==> config.mk <==
export PLATFORM = asap7
export DESIGN_NAME = demux_tdm_1to4
export DESIGN_NICKNAME = d
export VERILOG_FILES = /design/src/rtl/demux_pkg.sv /design/src/rtl/demux_lane.sv /design/src/rtl/demux_tdm_1to4.sv
export SDC_FILE = /design/constraint.sdc
export NUM_CORES = 1
export LEC_CHECK = 0
export ABC_CLOCK_PERIOD_IN_PS = 250
export BUFFER_PORTS_ARGS = -buffer_cell BUFx4_ASAP7_75t_R
export CORE_UTILIZATION = 53
export CORNER = BC
export CTS_CLUSTER_DIAMETER = 25
export DETAILED_ROUTE_END_ITERATION = 10
export PLACE_DENSITY_LB_ADDON = 0.2
export SYNTH_ARGS = -nofsm -noshare
export SYNTH_HDL_FRONTEND = slang
export SYNTH_SLANG_ARGS = --single-unit
==> constraint.sdc <==
# times in ps, capacitances in fF
create_clock -name clk -period 250 [get_ports clk]
set_input_delay 37.5 -clock clk [delete_from_list [all_inputs] [get_ports clk]]
set_output_delay 37.5 -clock clk [all_outputs]
set_load 2 [all_outputs]
==> src/rtl/demux_pkg.sv <==
// Shared constants and helpers for the 1-to-4 TDM demultiplexer.
package demux_pkg;

    localparam int unsigned LANES = 4;
    localparam int unsigned SEL_W = 2;

    typedef logic [SEL_W-1:0] lane_t;

    localparam lane_t LANE_O1 = 2'd0;
    localparam lane_t LANE_O2 = 2'd1;
    localparam lane_t LANE_O3 = 2'd2;
    localparam lane_t LANE_O4 = 2'd3;

    // Slot the counter returns to after a word lands in the last lane.
    localparam lane_t SLOT_WRAP = LANE_O1;

    // Slot that follows a transfer to lane cur.
    function automatic lane_t next_slot(input lane_t cur);
        if (cur == LANE_O4) begin
            return SLOT_WRAP;
        end
        return lane_t'(cur + lane_t'(1));
    endfunction

endpackage

==> src/rtl/demux_lane.sv <==
// One output lane: single-entry holding register with a valid flag.
module demux_lane #(
    parameter int unsigned WIDTH = 4
) (
    input  logic             clk,
    input  logic             rst,
    input  logic             wr_en,
    input  logic [WIDTH-1:0] wr_data,
    input  logic             rd_ready,
    output logic [WIDTH-1:0] data,
    output logic             valid,
    output logic             ready
);

    // Lane can take a word when empty or being drained this cycle.
    assign ready = ~valid | rd_ready;

    // Write has priority over drain so a same-cycle drain+write keeps valid high.
    always_ff @(posedge clk or posedge rst) begin
        if (rst) begin
            data  <= '0;
            valid <= 1'b0;
        end else if (wr_en) begin
            data  <= wr_data;
            valid <= 1'b1;
        end else if (rd_ready) begin
            valid <= 1'b0;
        end
    end

endmodule

==> src/rtl/demux_tdm_1to4.sv <==
// Registered 1-to-4 demultiplexer with direct (S) or TDM slot-counter lane select.
module demux_tdm_1to4
    import demux_pkg::*;
#(
    parameter int unsigned WIDTH = 4
) (
    input  logic             clk,
    input  logic             rst,
    input  logic [WIDTH-1:0] D,
    input  logic             d_valid,
    output logic             d_ready,
    input  logic [SEL_W-1:0] S,
    input  logic             auto_en,
    input  logic             sync,
    output logic [WIDTH-1:0] O1,
    output logic [WIDTH-1:0] O2,
    output logic [WIDTH-1:0] O3,
    output logic [WIDTH-1:0] O4,
    output logic [LANES-1:0] o_valid,
    input  logic [LANES-1:0] o_ready,
    output logic [SEL_W-1:0] slot,
    output logic             frame_done
);

    lane_t            lane_sel;
    logic             xfer;
    logic [LANES-1:0] lane_ready;
    logic [LANES-1:0] lane_wr;
    logic [WIDTH-1:0] lane_data [LANES];

    // Lane select: S in direct mode, slot counter (or O1 on sync) in auto mode.
    always_comb begin
        lane_sel = S;
        if (auto_en) begin
            lane_sel = sync ? LANE_O1 : slot;
        end
    end

    assign d_ready = lane_ready[lane_sel];
    assign xfer    = d_valid & d_ready;

    // Four identical holding lanes; only the selected one is written.
    for (genvar i = 0; i < LANES; i++) begin : g_lane
        assign lane_wr[i] = xfer && (lane_sel == lane_t'(i));

        demux_lane #(.WIDTH(WIDTH)) u_lane (
            .clk      (clk),
            .rst      (rst),
            .wr_en    (lane_wr[i]),
            .wr_data  (D),
            .rd_ready (o_ready[i]),
            .data     (lane_data[i]),
            .valid    (o_valid[i]),
            .ready    (lane_ready[i])
        );
    end

    assign O1 = lane_data[LANE_O1];
    assign O2 = lane_data[LANE_O2];
    assign O3 = lane_data[LANE_O3];
    assign O4 = lane_data[LANE_O4];

    // Slot counter advances only on auto-mode transfers; frame_done flags an auto write to O4.
    always_ff @(posedge clk or posedge rst) begin
        if (rst) begin
            slot       <= LANE_O1;
            frame_done <= 1'b0;
        end else begin
            frame_done <= auto_en && xfer && (lane_sel == LANE_O4);
            if (auto_en) begin
                if (xfer) begin
                    slot <= next_slot(lane_sel);
                end else if (sync) begin
                    slot <= LANE_O1;
                end
            end
        end
    end

endmodule

Word-level counts from Yosys, hierarchy flattened
Index checks and enable logic that the tools add are counted.
{"block": "word_totals", "input_bits": 15, "reg_bits": 23}
{"block": "op_classes", "bitwise": 9, "eq_ne": 3, "reduce_logical": 11, "n_mux": 18, "magnitude_cmp": 1, "n_addsub": 1}
{"operator": "1-bit 2-to-1 mux", "count": 12}
{"operator": "2-bit 2-to-1 mux", "count": 5}
{"operator": "2-bit nonzero test", "count": 4}
{"operator": "1-bit logical AND", "count": 6}
{"operator": "2-bit == test, second input constant", "count": 2}
{"operator": "1-bit inverter", "count": 4}
{"operator": "1-bit OR", "count": 4}
{"operator": "2-bit by 3-bit < comparator with 1-bit output, second input constant", "count": 1}
{"operator": "2-bit by 1-bit adder with 2-bit output, second input constant", "count": 1}
{"operator": "1-bit binary-select mux with 2-bit select", "count": 1}
{"operator": "2-bit by 1-bit == test with 1-bit output, second input constant", "count": 1}
{"operator": "2-bit zero test", "count": 1}
{"operator": "1-bit AND", "count": 1}

Depth between registers and ports, before layout
Gate-level depths: netlist (run 1).
{"block": "logic_depth", "word_depth": 9, "depth_mapped": 8}

Cells and area by module
Synthesis (run 1) repeated with hierarchy kept, for this count alone.
{"block": "hier_totals", "cells_unflattened": 133, "area_unflattened_um2": 18.035}
{"mod": "demux_lane", "cells_each": 23, "area_per_inst_um2": 3.310, "instances": 4}
{"mod": "demux_tdm_1to4", "cells_each": 41, "area_per_inst_um2": 4.797, "instances": 1}

Worst setup path before layout (run 1)
No wires, ideal clock.
{"block": "synth_path", "kind": "input -> register", "startpoint": "input auto_en", "endpoint": "register g_lane[3].u_lane.data[0]", "arrival_ps": 176.4, "setup_time_ps": 14.7, "required_ps": 235.3, "path_slack_ps": 58.9, "path_stages": 8, "cell_sequence": "BUFx6f > INVx6 > OR3x2 > AND2x2 > OR4x1 > BUFx3 > NAND2x1 > OA21x2"}
{"block": "synth_via", "elab_chain_len": 5}
{"item": "from (decl)", "line_no": "demux_tdm_1to4.sv:13", "rtl": "input logic auto_en,"}
{"item": "2-bit 2-to-1 mux (*)", "line_no": "demux_tdm_1to4.sv:34", "rtl": "if (auto_en) begin"}
{"item": "1-bit binary-select mux with 2-bit select", "line_no": "demux_tdm_1to4.sv:39", "rtl": "assign d_ready = lane_ready[lane_sel];"}
{"item": "1-bit 2-to-1 mux (implied by the code)", "line_no": "demux_tdm_1to4.sv:39"}
{"item": "1-bit AND", "line_no": "demux_tdm_1to4.sv:40", "rtl": "assign xfer = d_valid & d_ready;"}
{"item": "1-bit logical AND (*)", "line_no": "demux_tdm_1to4.sv:44", "rtl": "assign lane_wr[i] = xfer && (lane_sel == lane_t'(i));"}
{"item": "to (signal assigned)", "line_no": "demux_lane.sv:24", "rtl": "data <= wr_data;"}
{"item": "to (decl)", "line_no": "demux_lane.sv:10", "rtl": "output logic [WIDTH-1:0] data,"}
Every way passes the cells marked *; elsewhere a longest branch is shown, timed or not. The select of a mux whose other input is x is not followed.
A chain may end at the register's enable or synchronous reset.

Worst setup path after layout (run 1)
{"block": "layout_path", "startpoint": "register slot[1]", "endpoint": "output d_ready"}
{"block": "layout_via", "elab_chain_len": 4}
{"item": "from (decl)", "line_no": "demux_tdm_1to4.sv:21", "rtl": "output logic [SEL_W-1:0] slot,"}
{"item": "from (signal assigned)", "line_no": "demux_tdm_1to4.sv:72", "rtl": "slot <= next_slot(lane_sel);"}
{"item": "2-bit 2-to-1 mux"}
{"item": "2-bit 2-to-1 mux", "line_no": "demux_tdm_1to4.sv:34"}
{"item": "1-bit binary-select mux with 2-bit select", "line_no": "demux_tdm_1to4.sv:39"}
{"item": "1-bit 2-to-1 mux (implied by the code)", "line_no": "demux_tdm_1to4.sv:39"}
{"item": "to (decl)", "line_no": "demux_tdm_1to4.sv:11", "rtl": "output logic d_ready,"}
No other way between the ends. The select of a mux whose other input is x is not followed.

==> results of run 1 <==
[registers in the layout (all words and copies together) (netlist names)]
register and count:
slot 2, g_lane.u_lane.data 16, frame_done 1, g_lane.u_lane.valid 4
[critical path, stage by stage, from the launching register on]
cell and delay [ps]:
DFFASRHQNx1 52, OR3x2 33, OA211x2 28, AO22x2 24
BUFx4 22
[final timing paths]
path	from	endpoint	cells past startpoint
worst max register to register	slot[0]$_DFFE_PP0P_	g_lane[3].u_lane.data[1]$_DFFE_PP0P_	5
worst max-delay path	slot[1]$_DFFE_PP0P_	d_ready	4
worst min-delay path	o_ready[2]	g_lane[2].u_lane.valid$_DFFE_PP0P_	2
worst min register to register	g_lane[0].u_lane.valid$_DFFE_PP0P_	g_lane[0].u_lane.valid$_DFFE_PP0P_	1
max in group asynchronous	rst	slot[1]$_DFFE_PP0P_	2
min in group asynchronous	rst	g_lane[3].u_lane.data[0]$_DFFE_PP0P_	2
[logic make-up after synthesis]
| family | count (synthesis) |
|---|---|
| compound gates | 29 |
| xor+xnor | 1 |
| buf+inv | 39 |
| simple gates | 41 |
| flops | 23 |
| other cells | 1 |
[placed cells by master, fill, tap and decap left out, types with 2 or more instances in the layout]
cell	synthesis	routed
AO21x1	2	2
INVx1	28	28
DFFASRHQNx1	23	23
OA21x2	18	18
OR2x2	2	2
OR4x1	4	4
NAND2x1	22	22
BUFx2	6	3
OAI21x1	3	3
AND2x2	3	3
BUFx4	0	38
TIEHIx1	1	23
AND3x1	2	2
OR2x4	2	2
OR3x2	2	2
NOR2x1	4	4
[power by group through the flow]
stage	Combinational (mW)	Sequential (mW)	Clock, mW
after floorplan	0.133	0.201	0
after global placement	0.205	0.204	0
after detailed placement	0.207	0.205	0
after CTS	0.208	0.201	0.0658
after global routing	0.215	0.204	0.0699
final	0.206	0.201	0.0648
[through the flow]
stage / hold slack, ps / cell area (um2) / setup WS [ps] / utilization (%)
floorplan: 33.2 / 19.1 / 58.9 / -
global placement: 41.7 / 23.3 / 33.2 / 71.2
detailed placement: 42.2 / 23.3 / 31.1 / 71.2
CTS: 6.56 / 23.6 / 16.9 / 72.1
global route: 3.98 / 23.6 / 13.1 / 72.1
finish: 6.57 / 23.6 / 17.9 / 72.1
[metal layers]
metal	part of all wire, %	up-vias	GRT usage, %	wire (um)
M7	0	-	0	0
M6	0	0	0	0
M5	6.9	0	3.39	22
M4	11	24	2.36	34
M3	47	80	13.0	150
M2	36	673	15.8	114
M1	-	495	-	-
[area by class of cell]
type	count	area (um2)	share of cell area (%)
timing repair buffer	38	3.88	16.4
tie	23	1.01	4.26
clock inverter	1	0.0875	0.370
multi-input combinational	71	7.16	30.3
clock buffer	3	0.219	0.925
inverter	29	1.34	5.68
tap	42	1.22	5.18
sequential	23	8.72	36.9
==> metrics, run 1 <==
final WL 321 um; Setup crit start kind flip-flop; FMAX between 4000 and 5000 MHz; worst slew pin tran approximately 140 ps; Synth cell types 25; min cycle time layout between 200 and 250 ps; ys flop type DFFASRHQNx1; leading area contributor after synthesis DFFASRHQNx1; clock insertion delay at the later pin of the skew report ~37 ps; Comb power frac between 40% and 50%; post-synthesis compound-gate area fraction between 10% and 20%; adder-cell share of the synthesized area 0%; maximum fanout along the worst path 5; clock skew between 4 and 5 ps; grt total ovfl 0; I/O Buffers 38; Leak roughly 12 nW; # DRC 0; layout cell share with drive strength beyond 1 roughly 39%; sequential share of power approximately 43%; number of cell rows 21; height of the chip a little under 8 um; vias in the first global route roughly 1,200; sw frac around a third; CTS-repair resized insts 0; status finished, final reports clean; ys async rst share 100%; P&R area growth vs syn 30.1%; CTS Root Cell BUFx2; Routed WL per cell 1.40 um; average cell area after synthesis 0.136 um2; initial core utilization 55.5%; post-synth top area share 48.0%; part of the Yosys area used for sequential elements 48.0%; Worst-path clk slew roughly 32 ps; Pwr Density about 20,000 mW/mm2; clock power share 13.7%; I/O pins 39; Starting DRT DRC Count 39; Synth top cells by count INVx1, DFFASRHQNx1, NAND2x1; fill count about 190; ranking of synthesized cells by area DFFASRHQNx1, NAND2x1, OA21x2; CTS Buffer Depth 2; Sum Neg Setup Slack 0 ps; final slew viol count 0; Final period util between 90% and 100%; synthesized instance count around 130; CTS Buf Count 3; Power Total 0.473 mW; Die Span X between 7 and 8 um; Final Hold Fails 0; RSZ-0062 raised after global routing no; First-pass DRT Iterations 3; routed via count between 1,000 and 1,500; crit path DAT 195 ps; top-count cell post-synth INVx1; HP Class in2reg; Internal Power 0.313 mW; Total Die Area 61.7 um2; r2r setup slk between 40 and 50 ps; Hold-fix buffers, CTS 0; non-filler cells in the finished layout 230; largest family of logic cells by synthesized area simple AND/OR/NAND/NOR gates; XOR/XNOR Fraction of Synth Area 0.883%; worst vdd ir 9.19 mV; largest net degree at the start of global routing 24; Max-Cap Viols 0; Nets about 200; DP Cell Count 226; Clock H-tree levels 1; Simple-Gate Fraction of Synth Area between 20% and 30%; critical path class reg2out; CTS tree done; hpwl dp roughly 260 um; total core area 32.8 um2; Mapped Area 18.2 um2; GRT Resource Usage Total under 10%; Psw 0.159 mW; setup bufs post-CTS 0; endpoint class of the critical path output port; Final setup violation count 0; relative slew slack between 50% and 60%; # diodes 0; Via density around 5.5; first-pass GRT wire length ~550 um; CP required 213 ps; yosys warns 1; #FFs+latches synth 23; clk sinks 23; RePlAce Congestion 0.518; number of routed nets with antenna violations 0
Note: power is estimated with default switching activity, not from simulation.
==> run 2: changes to the inputs <==
- CORE_MARGIN: unset -> 2
- REMOVE_ABC_BUFFERS: unset -> 1
==> run 2 against run 1 <==
Compared with the run above:
- final area about the same
- global-route usage decreased by 2.4 points
- die area increased by 57%
- largest cell class unchanged
==> metrics, run 2 (synthesis results as in run 1) <==
M2 Usage GRT under 10%; Worst-path clk slew 27 ps; height of the chip a little under 10 um; commonest non-fill, non-tap cell in the layout BUFx4; maximum fanout along the worst path 5; Leak roughly 12 nW; most frequent cells in the layout BUFx4, INVx1, DFFASRHQNx1, TIEHIx1, NAND2x1; pre-CTS setup slack roughly 31 ps; grt M3 use around 9.0%; busiest grt layer M2; first-pass GRT wire length slightly below 600 um; R2R Path Start slot[0]$_DFFE_PP0P_; # diodes 0; routing usage on M4 roughly 2%; non-filler cells in the finished layout 230; setup bufs post-CTS 0; CTS Buffer Depth 2; fin util between 70% and 80%; layout cell share with drive strength beyond 1 about two fifths; worst slew pin tran roughly 140 ps; HP Class in2reg; Biggest register g_lane.u_lane.data; Final setup violation count 0; relative slew slack between 50% and 60%; GRT Resource Usage Total around 4.5%; status finished, final reports clean; Power Total ~0.47 mW; RePlAce Congestion between 0.4 and 0.5; I/O Buffers 38; FMAX ~4300 MHz; Nets approximately 200; Routed WL per cell around 1.5 um; worst vdd ir around 9.2 mV; final worst slack roughly 18 ps; clock skew 2.72 ps; clock insertion delay at the later pin of the skew report about 35 ps; CTS Root Cell BUFx2; Via density between 5 and 6; Crit. Startpoint slot[1]$_DFFE_PP0P_; Final Hold Fails 0; area taken by multi-input logic gates about 7.2 um2; final slew viol count 0; Die Span X roughly 9.9 um; initial core utilization 55.5%; CTS Buf Count 3; vias in the first global route between 1,000 and 1,500; Total Die Area approximately 97 um2; final WL 356 um; Final period util slightly above 90%; Sequential Area ~8.7 um2; max reg flops 16; First-pass DRT Iterations 2; Sum Neg Setup Slack 0 ps; largest net degree at the start of global routing 24; critical path class reg2out; P&R area growth vs syn 30.0%; DP Cell Count about 230; total core area approximately 33 um2; endpoint class of the critical path output port; crit path DAT 194 ps; Largest regs g_lane.u_lane.data x16, g_lane.u_lane.valid x4, slot x2; routed via count approximately 1,300; CP required around 210 ps; Max-Cap Viols 0; CTS-repair resized insts 0; number of cell rows 21; clk sinks 23; hpwl dp roughly 300 um; min cycle time layout 232 ps; Hold-fix buffers, CTS 0; grt total ovfl 0; Setup crit start kind flip-flop; CTS tree done; number of routed nets with antenna violations 0; # DRC 0; I/O pins 39; fill count 173; Clock H-tree levels 1; Pwr Density between 15,000 and 20,000 mW/mm2; RSZ-0062 raised after global routing no; hold path startpoint o_ready[0]; Starting DRT DRC Count 11
==> run 2: cell count changes in the layout (fill, tap and decap cells not counted), sizes merged <==
cell / previous run / this run
BUF: 41 / 42
INV: 30 / 29
==> run 2: cell type report <==
class,instances,share of cell area (%)
clock buffer,4,1.23
inverter,29,5.68
multi-input combinational,71,30.3
sequential,23,36.9
tap,42,5.19
tie,23,4.26
timing repair buffer,38,16.4
==> run 2: worst max-delay path: stages, from the launching register on <==
cell and delay, ps:
DFFASRHQNx1 52, OR3x2 33, OA211x2 28, AO22x2 24
BUFx4 22
==> run 2: per-layer routing <==
layer / wire (um) / part of all wire [%]
M7: 0 / 0
M6: 0 / 0
M5: 25 / 7.0
M4: 31 / 8.7
M3: 169 / 47
M2: 129 / 36
==> run 2: worst paths after layout <==
check	end	slack, ps	cells past startpoint
worst max register to register	g_lane[3].u_lane.data[1]$_DFFE_PP0P_	40	5
max in group asynchronous	g_lane[0].u_lane.data[2]$_DFFE_PP0P_	190	2
worst min-delay path	g_lane[0].u_lane.valid$_DFFE_PP0P_	10	2
worst max-delay path	d_ready	18	4
min in group asynchronous	g_lane[3].u_lane.data[3]$_DFFE_PP0P_	37	2
worst min register to register	g_lane[0].u_lane.valid$_DFFE_PP0P_	42	1
==> run 2: power breakdown <==
group          total, mW  switching, mW  internal (mW)
logic              0.208         0.0858          0.122
registers          0.201         0.0290          0.172
clock network     0.0614         0.0399         0.0215
==> run 2: per-stage QoR <==
stage	hold slack [ps]	area (um2)
6_report	9.74	23.6
4_1_cts	9.80	23.6
3_3_place_gp	41.7	23.3
5_1_grt	7.42	23.6
3_5_place_dp	42.6	23.3
2_1_floorplan	33.2	18.2
==> run 3: changes to the inputs <==
- CORE_ASPECT_RATIO: unset -> 0.75
==> run 3 against run 2 <==
Compared with the run above:
- sequential share of layout area increased by 0.28 points
- worst hold slack got worse by 0.49 ps
- core utilization decreased by 0.053 points
- fmax about the same
- largest cell class unchanged
- highest routed layer unchanged
==> metrics, run 3 (synthesis results as in run 1) <==
status finished, final reports clean; grt total ovfl 0; Sequential Area between 8 and 9 um2; M4 wire len about 46 um; GRT Resource Usage Total under 10%; M3 routed WL around 160 um; clk sinks 23; endpoint class of the critical path output port; number of routed nets with antenna violations 0; most frequent cells in the layout BUFx4, INVx1, DFFASRHQNx1, TIEHIx1, NAND2x1; Sum Neg Setup Slack 0 ps; Hold-fix buffers, CTS 0; Die Span X approximately 11 um; Starting DRT DRC Count 21; maximum fanout along the worst path 5; Max-Cap Viols 0; hpwl dp between 300 and 400 um; worst vdd ir roughly 4.2 mV; final slew viol count 0; critical path class reg2out; total core area 32.5 um2; Biggest register g_lane.u_lane.data; I/O Buffers 38; clock skew 2.74 ps; RSZ-0062 raised after global routing no; min cycle time layout between 200 and 250 ps; busiest grt layer M2; CTS tree done; M2 wire length ~140 um; commonest non-fill, non-tap cell in the layout BUFx4; CTS Buf Count 3; M2 Usage GRT about a tenth; crit path DAT between 150 and 200 ps; CTS Buffer Depth 2; final WL ~370 um; largest net degree at the start of global routing 24; Final setup violation count 0; I/O pins 39; Final period util between 90% and 100%; Largest regs g_lane.u_lane.data x16, g_lane.u_lane.valid x4, slot x2; P&R area growth vs syn 29.1%; CTS Root Cell BUFx2; Via density approximately 5.7; layout cell share with drive strength beyond 1 38.8%; CP required between 200 and 250 ps; number of cell rows 18; # DRC 0; relative slew slack a little over half; clock insertion delay at the later pin of the skew report 35 ps; HP Class in2reg; FMAX around 4300 MHz; First-pass DRT Iterations 4; Pwr Density 20,100 mW/mm2; Total Die Area about 100 um2; worst slew pin tran between 100 and 150 ps; # diodes 0; final hold slack roughly 9 ps; max reg flops 16; height of the chip between 9 and 10 um; Final Hold Fails 0; CTS-repair resized insts 0; vias in the first global route 1,190; Clock H-tree levels 1; Worst-path clk slew about 27 ps; setup bufs post-CTS 0; routed via count 1,278; fill count around 150; Setup crit start kind flip-flop; grt M3 use between 9 and 10%; Routed WL per cell 1.66 um; Nets ~200; first-pass GRT wire length 592 um; Leak between 10 and 15 nW; RePlAce Congestion 0.528; routing usage on M4 3.29%; initial core utilization between 50% and 60%; area taken by multi-input logic gates 7.16 um2
-- run 3: worst paths after layout --
path	startpoint	to	slack [ps]	depth (start not counted)
worst min-delay path	o_ready[0]	g_lane[0].u_lane.valid$_DFFE_PP0P_	9	2
worst min register to register	g_lane[0].u_lane.valid$_DFFE_PP0P_	g_lane[0].u_lane.valid$_DFFE_PP0P_	43	1
worst max-delay path	slot[1]$_DFFE_PP0P_	d_ready	18	4
worst max register to register	slot[0]$_DFFE_PP0P_	g_lane[3].u_lane.data[3]$_DFFE_PP0P_	41	5
min in group asynchronous	rst	g_lane[0].u_lane.valid$_DFFE_PP0P_	38	2
max in group asynchronous	rst	g_lane[2].u_lane.data[3]$_DFFE_PP0P_	186	2
-- run 3: worst max-delay path, cell delays in order, from the launching register on --
cell and delay [ps]:
DFFASRHQNx1 52, OR3x2 33, OA211x2 28, AO22x2 24, BUFx4 22
-- run 3: area by class of cell --
type,count,area share (%)
sequential,23,37.2
multi-input combinational,71,30.5
timing repair buffer,38,16.5
inverter,29,5.72
tap,36,4.48
tie,23,4.29
clock buffer,4,1.24
-- run 3: metal layers --
metal  part of all wire, %  vias up
M1                       -      495
M2                      37      677
M3                      44       82
M4                      12       24
M5                     6.7        0
M6                       0        0
M7                       0        -
-- run 3: metrics by stage --
| stage | setup WS [ps] | instance area [um2] | util (%) | cells | power, mW |
|---|---|---|---|---|---|
| 2_1_floorplan | 56.8 | 18.2 | - | 146 | 0.325 |
| 3_3_place_gp | 36.3 | 23.2 | 71.1 | 220 | 0.412 |
| 3_5_place_dp | 31.5 | 23.2 | 71.1 | 220 | 0.415 |
| 4_1_cts | 18.7 | 23.4 | 72.0 | 224 | 0.475 |
| 5_1_grt | 12.9 | 23.4 | 72.0 | 224 | 0.488 |
| 6_report | 18.4 | 23.4 | 72.0 | 224 | 0.471 |
-- run 3: power breakdown --
part	internal (mW)	total (mW)	switching, mW	leakage, nW
sequential	0.172	0.201	0.0290	2.74
clock	0.0215	0.0615	0.0400	0.174
combinational	0.122	0.208	0.0861	9.21
total	0.316	0.471	0.155	12.1
